**src/rtl/breakout_game_sequencer_pkg.sv**
```systemverilog
// breakout_game_sequencer_pkg: state codes and game constants shared with the ball/brick datapath
package breakout_game_sequencer_pkg;
    typedef enum logic [2:0] {
        ST_IDLE  = 3'd0,
        ST_LOAD  = 3'd1,
        ST_SERVE = 3'd2,
        ST_PLAY  = 3'd3,
        ST_PAUSE = 3'd4,
        ST_MISS  = 3'd5,
        ST_WIN   = 3'd6,
        ST_OVER  = 3'd7
    } state_t;
    localparam int TICK_DIV_DEF = 4194304;
    localparam int MISS_Y_DEF = 470;
    localparam logic [9:0] SERVE_X = 10'd320;
    localparam logic [9:0] SERVE_Y = 10'd240;
    localparam logic signed [3:0] SERVE_VX = 4'sd1;
    localparam logic signed [3:0] SERVE_VY = -4'sd1;
endpackage

```
**src/rtl/breakout_game_sequencer_tick_prescaler.sv**
```systemverilog
// breakout_game_sequencer_tick_prescaler: divides clk into a tick every TICK_DIV cycles, with hold and clear
module breakout_game_sequencer_tick_prescaler
    import breakout_game_sequencer_pkg::*;
#(
    parameter int TICK_DIV = TICK_DIV_DEF
) (
    input  logic clk,
    input  logic rst,
    input  logic en,
    input  logic clr,
    output logic tick
);
    localparam int W = (TICK_DIV > 1) ? $clog2(TICK_DIV) : 1;
    logic [W-1:0] cnt_q, cnt_d;
    assign tick = cnt_q == W'(TICK_DIV - 1);
    always_comb cnt_d = clr ? '0 : en ? (tick ? '0 : cnt_q + 1'b1) : cnt_q;
    always_ff @(posedge clk or negedge rst)
        if (!rst) cnt_q <= '0;
        else cnt_q <= cnt_d;
endmodule

```
**src/rtl/breakout_game_sequencer.sv**
```systemverilog
// breakout_game_sequencer: game flow FSM producing the game tick enable, level/serve pulses, lives, score and bricks
module breakout_game_sequencer
    import breakout_game_sequencer_pkg::*;
#(
    parameter int TICK_DIV    = TICK_DIV_DEF,
    parameter int SERVE_TICKS = 32,
    parameter int LIVES       = 3,
    parameter int MISS_Y      = MISS_Y_DEF,
    parameter int POINTS      = 10,
    parameter int SCORE_W     = 16
) (
    input  logic               clk,
    input  logic               rst,
    input  logic               start_pulse,
    input  logic               pause_pulse,
    input  logic               brick_hit,
    input  logic [8:0]         init_bricks,
    input  logic [9:0]         ball_y,
    output logic               game_tick,
    output logic               load_level,
    output logic               serve,
    output logic [2:0]         lives,
    output logic [SCORE_W-1:0] score,
    output logic [8:0]         bricks_left,
    output logic [2:0]         state
);
    localparam int SW = $clog2(SERVE_TICKS + 1);
    state_t state_q, state_d;
    logic [2:0] lives_q, lives_d;
    logic [SCORE_W-1:0] score_q, score_d;
    logic [8:0] bricks_q, bricks_d;
    logic [SW-1:0] svc_q, svc_d;
    logic game_tick_q, game_tick_d, load_level_q, load_level_d, serve_q, serve_d;
    logic tick, run, hit, missed;
    logic [SCORE_W:0] sum;
    assign run = state_q == ST_SERVE || state_q == ST_PLAY;
    breakout_game_sequencer_tick_prescaler #(.TICK_DIV(TICK_DIV)) u_pre (
        .clk  (clk),
        .rst  (rst),
        .en   (run),
        .clr  (!run && state_q != ST_PAUSE),
        .tick (tick)
    );
    always_comb begin
        state_d = state_q;
        lives_d = lives_q;
        score_d = score_q;
        bricks_d = bricks_q;
        svc_d = '0;
        sum = {1'b0, score_q} + (SCORE_W + 1)'(POINTS);
        hit = brick_hit && bricks_q != 9'd0;
        missed = game_tick_q && ball_y >= 10'(MISS_Y);
        case (state_q)
            ST_IDLE: state_d = start_pulse ? ST_LOAD : ST_IDLE;
            ST_LOAD: begin
                score_d = '0;
                lives_d = 3'(LIVES);
                bricks_d = init_bricks;
                state_d = ST_SERVE;
            end
            ST_SERVE: begin
                svc_d = svc_q + SW'(tick);
                state_d = bricks_q == 9'd0 ? ST_WIN :
                          (tick && svc_q == SW'(SERVE_TICKS - 1)) ? ST_PLAY : ST_SERVE;
            end
            ST_PLAY: begin
                if (hit) begin
                    bricks_d = bricks_q - 1'b1;
                    score_d = sum[SCORE_W] ? '1 : sum[SCORE_W-1:0];
                end
                // clearing the last brick wins even if the ball is lost on the same tick
                state_d = (hit && bricks_q == 9'd1) ? ST_WIN : missed ? ST_MISS :
                          pause_pulse ? ST_PAUSE : ST_PLAY;
            end
            ST_PAUSE: state_d = pause_pulse ? ST_PLAY : start_pulse ? ST_LOAD : ST_PAUSE;
            ST_MISS: begin
                lives_d = lives_q - 1'b1;
                state_d = lives_q == 3'd1 ? ST_OVER : ST_SERVE;
            end
            ST_WIN, ST_OVER: state_d = start_pulse ? ST_LOAD : state_q;
        endcase
        game_tick_d = tick && state_q == ST_PLAY && state_d == ST_PLAY;
        load_level_d = state_d == ST_LOAD;
        serve_d = state_d == ST_SERVE && state_q != ST_SERVE;
    end
    always_ff @(posedge clk or negedge rst)
        if (!rst) begin
            state_q <= ST_IDLE;
            lives_q <= 3'(LIVES);
            score_q <= '0;
            bricks_q <= '0;
            svc_q <= '0;
            game_tick_q <= 1'b0;
            load_level_q <= 1'b0;
            serve_q <= 1'b0;
        end else begin
            state_q <= state_d;
            lives_q <= lives_d;
            score_q <= score_d;
            bricks_q <= bricks_d;
            svc_q <= svc_d;
            game_tick_q <= game_tick_d;
            load_level_q <= load_level_d;
            serve_q <= serve_d;
        end
    assign game_tick = game_tick_q;
    assign load_level = load_level_q;
    assign serve = serve_q;
    assign lives = lives_q;
    assign score = score_q;
    assign bricks_left = bricks_q;
    assign state = state_q;
endmodule

```
**config.mk**
```make
export PLATFORM = asap7
export DESIGN_NAME = breakout_game_sequencer
export DESIGN_NICKNAME = d
export VERILOG_FILES = /design/src/rtl/breakout_game_sequencer_pkg.sv /design/src/rtl/breakout_game_sequencer_tick_prescaler.sv /design/src/rtl/breakout_game_sequencer.sv
export SDC_FILE = /design/constraint.sdc
export NUM_CORES = 1
export LEC_CHECK = 0
export BUFFER_PORTS_ARGS = -buffer_cell BUFx2_ASAP7_75t_R
export CORE_ASPECT_RATIO = 1.2
export CORE_MARGIN = 1
export CORE_UTILIZATION = 50
export CORNER = BC
export DETAILED_ROUTE_END_ITERATION = 12
export HOLD_SLACK_MARGIN = 15.0
export PLACE_DENSITY = 0.72
export SKIP_LAST_GASP = 1
export SLEW_MARGIN = 0
export SYNTH_ARGS = -nofsm -noshare
export SYNTH_HDL_FRONTEND = slang
export SYNTH_HIERARCHICAL = 1
export SYNTH_MINIMUM_KEEP_SIZE = 0
export SYNTH_SLANG_ARGS = --single-unit
```
**constraint.sdc**
```tcl
# times in ps, capacitances in fF
create_clock -name clk -period 490 [get_ports clk]
set_input_delay 73.5 -clock clk [delete_from_list [all_inputs] [get_ports clk]]
set_output_delay 73.5 -clock clk [all_outputs]
set_load 2 [all_outputs]
```
==> results of run 1 <==
==> registers in the layout, summed over array words and instances (netlist names) <==
register,cells
score,16
game_tick,1
serve,1
u_pre/cnt_q,22
load_level,1
lives,3
svc_q,6
state,3
bricks_left,9
==> critical path: cells and delay by family, from the launching register on <==
family                 cells  cell delay, ps
buffers and inverters      2              29
flip-flops                 1              53
XOR/XNOR                   1              25
AND/OR/NAND/NOR            6             203
==> placed cells by master, fill, tap and decap left out, types with 5 or more instances in the layout <==
cell type    Yosys  layout
DFFASRHQNx1     62      62
TIEHIx1          2      62
INVx1           59      59
BUFx2            7      57
AO21x1          41      41
OR3x1           23      23
AND3x1          22      22
AND2x2          21      21
NOR2x1          16      16
OAI21x1         16      16
NAND2x1         13      13
OR2x2           11      11
OA21x2          10      10
OR4x1           10      10
OR5x1            9       9
BUFx4            0       9
AO22x1           8       8
OA211x2          7       7
AND4x1           7       7
XOR2x2           6       6
AOI21x1          5       5
==> how the worst max path moves through the flow <==
| stage | from | end | slack, ps | cells after the start |
|---|---|---|---|---|
| after detailed placement | u_pre/cnt_q[5] | svc_q[4] | 167 | 9 |
| after global placement | u_pre/cnt_q[5] | svc_q[4] | 170 | 9 |
| final | u_pre/cnt_q[5] | svc_q[4] | 162 | 9 |
| after floorplan | u_pre/cnt_q[5] | svc_q[4] | 189 | 10 |
| after CTS | u_pre/cnt_q[5] | svc_q[4] | 163 | 9 |
| after global routing | u_pre/cnt_q[5] | svc_q[4] | 154 | 9 |
==> routing by layer <==
metal	part of all wire (%)	global-route usage (%)	vias to the layer above	routed length [um]
M1	-	-	1577	-
M2	39	18.7	2282	401
M3	48	15.8	232	497
M4	9.8	3.08	34	101
M5	2.9	2.66	0	30
M6	0	0	0	0
M7	0	0	-	0
==> area by class of cell <==
class,count,share of cell area [%]
Sequential cell,62,35.8
Clock buffer,15,3.11
Tie cell,62,4.13
Inverter,62,4.22
Timing Repair Buffer,56,6.22
Clock inverter,1,0.111
Tap cell,84,3.73
Multi-Input combinational cell,264,42.7
==> power by group through the flow <==
stage	combinational, mW	sequential (mW)	clock [mW]
4_1_cts	0.0166	0.115	0.178
3_5_place_dp	0.0166	0.119	0
6_report	0.0166	0.115	0.176
5_1_grt	0.0179	0.115	0.185
2_1_floorplan	0.00798	0.119	0
3_3_place_gp	0.0165	0.119	0
==> through the flow <==
stage               instance area, um^2  worst slack [ps]  instances  utilization, %
finish                             65.7               162        606            59.9
global route                       65.7               154        606            59.9
CTS                                65.7               163        606            59.9
detailed placement                 63.6               167        590            58.0
global placement                   63.6               170        590            58.0
floorplan                          59.2               189        472               -
==> cells in the mapped netlist (all sizes together) (6+ instances only) <==
library cell  number
AO22               9
OR4               11
OR2               11
DFFASRHQN         62
OA211              7
AO21              44
AND4               7
NOR2              16
OR3               26
NAND2             13
XOR2               6
OAI21             16
AND2              21
OR5               10
AND3              23
INV               62
BUF               22
OA21              10
==> logic make-up after synthesis <==
kind of cell | after synthesis | share of synthesized area [%]
flip-flops | 62 | 41.5
AO/OA/AOI/OAI | 109 | 22.0
AND/OR/NAND/NOR | 145 | 24.7
other | 2 | 0.155
XOR/XNOR | 10 | 2.84
buffers and inverters | 84 | 8.74
==> summary.txt, run 1 <==
worst r2r dst: svc_q[4]
hold wc startpoint: init_bricks[4]
Hold Worst Slack: 38.0 ps
Initial Util: 51.6%
Root Driver: BUFx4
Worst R2R Setup Slack: 162 ps
FF-to-FF Start: u_pre/cnt_q[5]
Post-synth ARST share: 100%
vias in the first global route: 3810
Net Sw Power: 0.0816 mW
clock sink total: 62
final RePlAce weighted congestion: 0.544
CP Capture Type: flip-flop
Slew @ Worst Pin: 206 ps
grt ovf: 0
share of power burned in registers: 37.4%
Fin. Hold Viols: 0
# Post-CTS Setup Buffers: 0
Synth warnings: 33
mapped cell area: 56.6 um^2
VDD IR max: 2000 uV
syn_area_per_cell: 0.137 um^2
Remaining DRCs: 0
Core ar.: 110 um^2
Int Pwr: 0.227 mW
CTS Buffer Depth: 2
Multi-input gate area: 28.0 um^2
ANT cells: 0
Sequential Area: 23.5 um^2
Net Sw Frac: 26.5%
drt via density: 6.81
final setup fails: 0
Tcrit/Tclk final: 66.9%
drt initial violations: 112
Die Area: 160 um^2
Worst Path Required: 523 ps
die extent in y: 13.7 um
# IOs: 58
ranking of synthesized cells by area: DFFASRHQNx1 (42%), AO21x1 (6.3%), INVx1 (4.6%)
Worst-path clk slew: 17 ps
RSZ-0062 raised after global routing: no
slowest CP cell: DFFASRHQNx1
Area Growth Syn to Fin: 16.1%
Pwr Total: 0.309 mW
min-delay worst type: primary input to flip-flop
Post-synth top flop: DFFASRHQNx1
PwrDens: 4700 nW/um^2
most used cell, CP: OR3x1
relative slew slack: 35.7%
status: complete, no violations
Hold EP: bricks_left[4]
Fmax: 3.05 GHz
setup TNS: 0 ps
first-pass GRT wire length: 1710 um
Vias: 4125
CTS Hold Bufs: 0
largest net degree at the start of global routing: 63
clock share of power: 57.2%
Synth cell types: 43
gr usage total: 8.20%
DPL Wire Length: 727 um
Rows: 42
Period minus WS final: 328 ps
DR pass1 iterations: 4
critical path arrival: 361 ps
kind of critical path: flip-flop to flip-flop
CTS tree: done
final wirelength: 1030 um
Leak: 35.0 nW
R2R cell count: 9
Synth top area share: 41.5%
Max Cap Viol: 0
die width: 11.7 um
clk_skew: 3.52 ps
sequential area share after synthesis: 41.5%
Clk Latency, worst-skew pair: 47 ps
Critical Path Max Stage Delay: 53 ps
highest net fanout along the worst path: 11
crit start category: flip-flop
Wirelength per Cell: 1.70 um
total CTS buffers: 9
H-tree depth: 3
power share of the combinational group: 5.4%
WHS Path Cells: 3
flops & latches, synth: 62
CTS resizes: 0
proportion of layout cells with a drive suffix above 1: 28.9%
NumNets Final: 541
Cells after Synth: 412
Slew Viols, Final: 0
Yosys top cell by area: DFFASRHQNx1
Port Buffer Count: 56
Filler Cell Count: 569
crit-path cells: OR5x2 -> OR3x1 -> OR5x1 -> INVx1 -> INVx1 -> OR3x1 -> OR3x1 -> XOR2x2 -> AND2x2
Final ANT Viol Nets: 0
Note: power is estimated with default switching activity, not from simulation.
==> inputs of run 2 (changes only) <==
Settings changed: ABC_AREA set to 1, PLACE_DENSITY 0.72 to 0.74.
Clock period 490 ps to 300 ps, I/O delays scaled along.
==> summary.txt, run 2 <==
status: complete, no violations
VDD IR max: 8650 uV
Port Buffer Count: 56
most common cell after layout, fill and taps aside: INVx1
Synth cell types: 36
DR pass1 iterations: 4
largest net degree at the start of global routing: 37
DPL Wire Length: 861 um
Root Driver: BUFx4
Slew Viols, Final: 0
final RePlAce weighted congestion: 0.540
drt initial violations: 99
Most flops, register: u_pre/cnt_q
total CTS buffers: 9
NumNets Final: 619
M4 WL: 77 um
sequential area share after synthesis: 37.6%
# IOs: 58
Worst-path clk slew: 16 ps
drt via density: 6.27
crit start category: flip-flop
Post-synth ARST share: 100%
Final ANT Viol Nets: 0
Slew @ Worst Pin: 130 ps
Initial Util: 50.7%
# Post-CTS Setup Buffers: 0
Tcrit/Tclk final: 93.8%
ranking of synthesized cells by area: DFFASRHQNx1 (38%), OAI21x1 (7.3%), NAND2x1 (6.3%)
H-tree depth: 3
CP Capture Type: flip-flop
final wirelength: 1110 um
Worst Path Required: 332 ps
vias in the first global route: 4204
clk_skew: 3.02 ps
Cells after Synth: 469
Fmax: 3.55 GHz
Wirelength per Cell: 1.62 um
Rows: 45
Synth top area share: 37.6%
kind of critical path: flip-flop to flip-flop
clock sink total: 62
CTS Buffer Depth: 2
mapped cell area: 62.6 um^2
Leak: 35.1 nW
Period minus WS final: 281 ps
synth cell count leaders: INVx1 (66), DFFASRHQNx1 (62), NAND2x1 (45), NOR2x1 (41), OAI21x1 (39)
Clk Latency, worst-skew pair: 46 ps
Yosys top cell by area: DFFASRHQNx1
ANT cells: 0
length of routed wiring on M2: 414 um
first-pass GRT wire length: 1870 um
proportion of layout cells with a drive suffix above 1: 29.7%
critical path arrival: 314 ps
highest-count cells in the layout ignoring fill and taps: INVx1 (66), DFFASRHQNx1 (62), TIEHIx1 (62)
grt ovf: 0
Largest register FFs: 22
PwrDens: 18400 nW/um^2
syn_area_per_cell: 0.133 um^2
die extent in y: 14.3 um
die width: 12.2 um
Post-synth top flop: DFFASRHQNx1
most frequent cell after synthesis: INVx1
Core ar.: 123 um^2
Remaining DRCs: 0
setup TNS: 0 ps
Vias: 4318
CTS Hold Bufs: 0
Area Growth Syn to Fin: 17.1%
RSZ-0062 raised after global routing: no
CTS resizes: 0
M3 WL post-DR: 585 um
Die Area: 174 um^2
Fin. Hold Viols: 0
Synth warnings: 33
gr usage total: 8.08%
min-delay worst type: primary input to asynchronous set/reset pin
final setup fails: 0
relative slew slack: 59.2%
flops & latches, synth: 62
CTS tree: done
Max Cap Viol: 0
fin util: 59.4%
highest net fanout along the worst path: 4
run 2: layer usage:
layer	GRT usage (%)	part of all wire, %	vias to the layer above
M7	0	0	-
M6	0	0	0
M5	2.81	3.2	0
M4	2.08	6.9	42
M3	17.1	53	175
M2	17.3	37	2412
M1	-	-	1689
run 2: cell families (layout without fill, tap and decap cells):
family,Yosys count,after routing,synth area share (%)
simple gates,192,192,32.9
other cells,2,62,0.140
xor+xnor,3,3,0.769
compound gates,119,119,20.8
buf+inv,91,161,7.85
flops,62,62,37.6
run 2: cell type report:
class	count	area [um^2]
well taps	90	2.62
fillers	694	50.1
clock inverters	3	0.219
flip-flops and latches	62	23.5
inverters	81	3.83
clock buffers	12	1.40
tie cells	62	2.71
multi-input cells	314	34.1
repair buffers	65	4.93
run 2: worst max-delay path, cell delays in order, from the launching register on:
cell and delay [ps]:
DFFASRHQNx1 52, NOR2x1 22, NAND2x1 20, NOR2x2 17, AND5x1 23, INVx1 13
NOR2x1 12, NAND2x1 21, NOR3x1 19, NAND3x1 17, OAI21x1 10, OAI21x1 17
NAND2x1 13, NOR2x2 8
run 2: metrics by stage:
step	cells	total power, mW	setup WS, ps	area, um^2	hold slack, ps
after floorplan	529	1.02	32.2	65.2	19.2
after global placement	674	1.11	26.0	71.7	39.6
after detailed placement	674	1.12	22.0	71.7	40.6
after CTS	689	1.35	17.8	73.3	18.6
after global routing	689	1.40	6.27	73.3	16.7
final	689	1.35	18.6	73.3	14.5
run 2: final timing paths:
check | start | endpoint | slack [ps] | cells after the start
min reg2reg | score[15] | score[15] | 41 | 1
max | u_pre/cnt_q[5] | serve | 19 | 13
max in group asynchronous | rst | state[0] | 209 | 2
min | rst | bricks_left[5] | 14 | 1
min in group clk | init_bricks[0] | bricks_left[0] | 24 | 3
max reg2reg | u_pre/cnt_q[5] | serve | 19 | 13
run 2: power breakdown:
part | internal (mW) | leakage [nW] | switching [mW]
Combinational | 0.290 | 27.4 | 0.458
Sequential | 0.289 | 6.46 | 0.0747
Clock | 0.118 | 1.26 | 0.117
==> inputs of run 3 (changes only) <==
Settings changed: CTS_CLUSTER_DIAMETER set to 50, PLACE_DENSITY 0.74 to 0.75, SLEW_MARGIN 0 to 20, SYNTH_HIERARCHICAL 1 to unset, SYNTH_MINIMUM_KEEP_SIZE 0 to unset.
==> summary.txt, run 3 <==
most common cell after layout, fill and taps aside: INVx1
crit start category: flip-flop
RSZ-0062 raised after global routing: no
final wirelength: 1080 um
fin util: 60.7%
M4 usage in global routing: 3.23%
# Post-CTS Setup Buffers: 0
# IOs: 58
Area Growth Syn to Fin: 19.5%
Period minus WS final: 228 ps
most frequent cell after synthesis: INVx1
gr usage total: 8.58%
drt via density: 6.44
grt M3 use: 17.6%
CTS Hold Bufs: 2
vias in the first global route: 3936
mapped cell area: 57.7 um^2
total CTS buffers: 9
Setup WS post-layout: 72.1 ps
Multi-input gate area: 29.5 um^2
grt ovf: 0
ANT cells: 0
Hold Worst Slack: 18.2 ps
final setup fails: 0
die width: 11.8 um
min-delay worst type: primary input to asynchronous set/reset pin
drt initial violations: 66
Worst-path clk slew: 16 ps
H-tree depth: 3
Initial Util: 50.8%
synth cell count leaders: INVx1 (69), DFFASRHQNx1 (62), AO21x1 (30), NAND2x1 (30), NOR2x1 (30)
clock sink total: 62
Critical Path Max Stage Delay: 57 ps
Most flops, register: u_pre.cnt_q
CTS resizes: 0
kind of critical path: flip-flop to flip-flop
Post-synth top flop: DFFASRHQNx1
Core ar.: 113 um^2
Die Area: 162 um^2
Fin. Hold Viols: 0
CTS Buffer Depth: 2
Max Cap Viol: 0
highest-count cells in the layout ignoring fill and taps: INVx1 (69), DFFASRHQNx1 (62), TIEHIx1 (62)
proportion of layout cells with a drive suffix above 1: 28.9%
sequential area share after synthesis: 40.8%
VDD IR max: 8760 uV
Synth top area share: 40.8%
Sequential Area: 23.5 um^2
most used routing layer: M2
Synth warnings: 1
CTS tree: done
first-pass GRT wire length: 1840 um
routing usage on M2: 18.9%
ranking of synthesized cells by area: DFFASRHQNx1 (41%), INVx1 (5.2%), AO21x1 (4.6%)
Port Buffer Count: 56
syn_area_per_cell: 0.138 um^2
highest net fanout along the worst path: 21
dpl ws: 73.9 ps
Synth cell types: 43
Tcrit/Tclk final: 76.0%
PwrDens: 18900 nW/um^2
setup TNS: 0 ps
crit-path cells: AND2x4 -> AND2x4 -> NAND3x2 -> NAND2x2 -> AO21x1 -> BUFx3 -> OA21x2 -> AOI21x1
Cells after Synth: 417
Worst Path Required: 334 ps
NumNets Final: 566
Vias: 4076
Clk Latency, worst-skew pair: 46 ps
Root Driver: BUFx4
Leak: 33.1 nW
Wirelength per Cell: 1.70 um
Final ANT Viol Nets: 0
Largest register FFs: 22
Slew Viols, Final: 0
Post-synth ARST share: 100%
die extent in y: 13.8 um
flops & latches, synth: 62
relative slew slack: 70.8%
most used cell, CP: AND2x4
CP Capture Type: flip-flop
DPL Wire Length: 824 um
final RePlAce weighted congestion: 0.573
Remaining DRCs: 0
Rows: 43
DR pass1 iterations: 4
critical path arrival: 262 ps
Yosys top cell by area: DFFASRHQNx1
largest net degree at the start of global routing: 25
status: complete, no violations
slowest CP cell: DFFASRHQNx1
Filler Cell Count: 626
Fmax: 4.39 GHz
clk_skew: 2.93 ps
Slew @ Worst Pin: 93.5 ps
run 3: cell count changes after synthesis, moves of 6 or more:
cell | before | now
OAI21x1 | 39 | 20
NAND2x1 | 45 | 30
NOR2x2 | 20 | 7
AND2x2 | 22 | 11
NOR2x1 | 41 | 30
AO32x1 | 0 | 9
AND3x1 | 26 | 18
OR4x1 | 2 | 10
AOI21x1 | 23 | 17
run 3: worst max-delay path: cells and delay by family (launching register included):
family	cells	cell delay (ps)
flip-flops	1	57
AND/OR/NAND/NOR	4	72
buffers and inverters	1	29
AO/OA/AOI/OAI	3	54
run 3: routing by layer:
| metal | routed length, um | part of all wire [%] |
|---|---|---|
| M2 | 381 | 35 |
| M3 | 569 | 53 |
| M4 | 104 | 9.6 |
| M5 | 24 | 2.2 |
| M6 | 0 | 0 |
| M7 | 0 | 0 |
run 3: cell families after synthesis:
family / synth area share (%)
XOR/XNOR: 2.25
other: 0.0759
AND/OR/NAND/NOR: 26.9
AO/OA/AOI/OAI: 22.1
buffers and inverters: 7.94
flip-flops: 40.8
run 3: metrics by stage:
| step | total power [mW] | instance area [um^2] | std cells |
|---|---|---|---|
| CTS | 1.31 | 68.9 | 633 |
| global route | 1.35 | 68.9 | 633 |
| global placement | 0.982 | 66.4 | 615 |
| finish | 1.30 | 68.9 | 633 |
| detailed placement | 0.990 | 66.4 | 615 |
| floorplan | 0.884 | 60.3 | 478 |
run 3: layout make-up:
cell class | count | share of cell area, %
inverters | 80 | 5.39
tie cells | 62 | 3.93
well taps | 86 | 3.64
flip-flops and latches | 62 | 34.1
repair buffers | 62 | 6.64
clock buffers | 16 | 3.45
multi-input cells | 265 | 42.9
run 3: power by group:
group / internal (mW) / switching [mW]
clock: 0.205 / 0.113
combinational: 0.243 / 0.371
sequential: 0.299 / 0.0729
run 3: path summary, 6_finish.rpt:
check / startpoint / endpoint / slack [ps] / depth (start not counted)
min in group clk: init_bricks[3] / bricks_left[3] / 23 / 4
min reg2reg: score[0] / score[0] / 40 / 1
max: bricks_left[1] / bricks_left[6] / 72 / 8
min: rst / score[1] / 18 / 2
max in group asynchronous: rst / svc_q[5] / 214 / 3
max reg2reg: bricks_left[1] / bricks_left[6] / 72 / 8
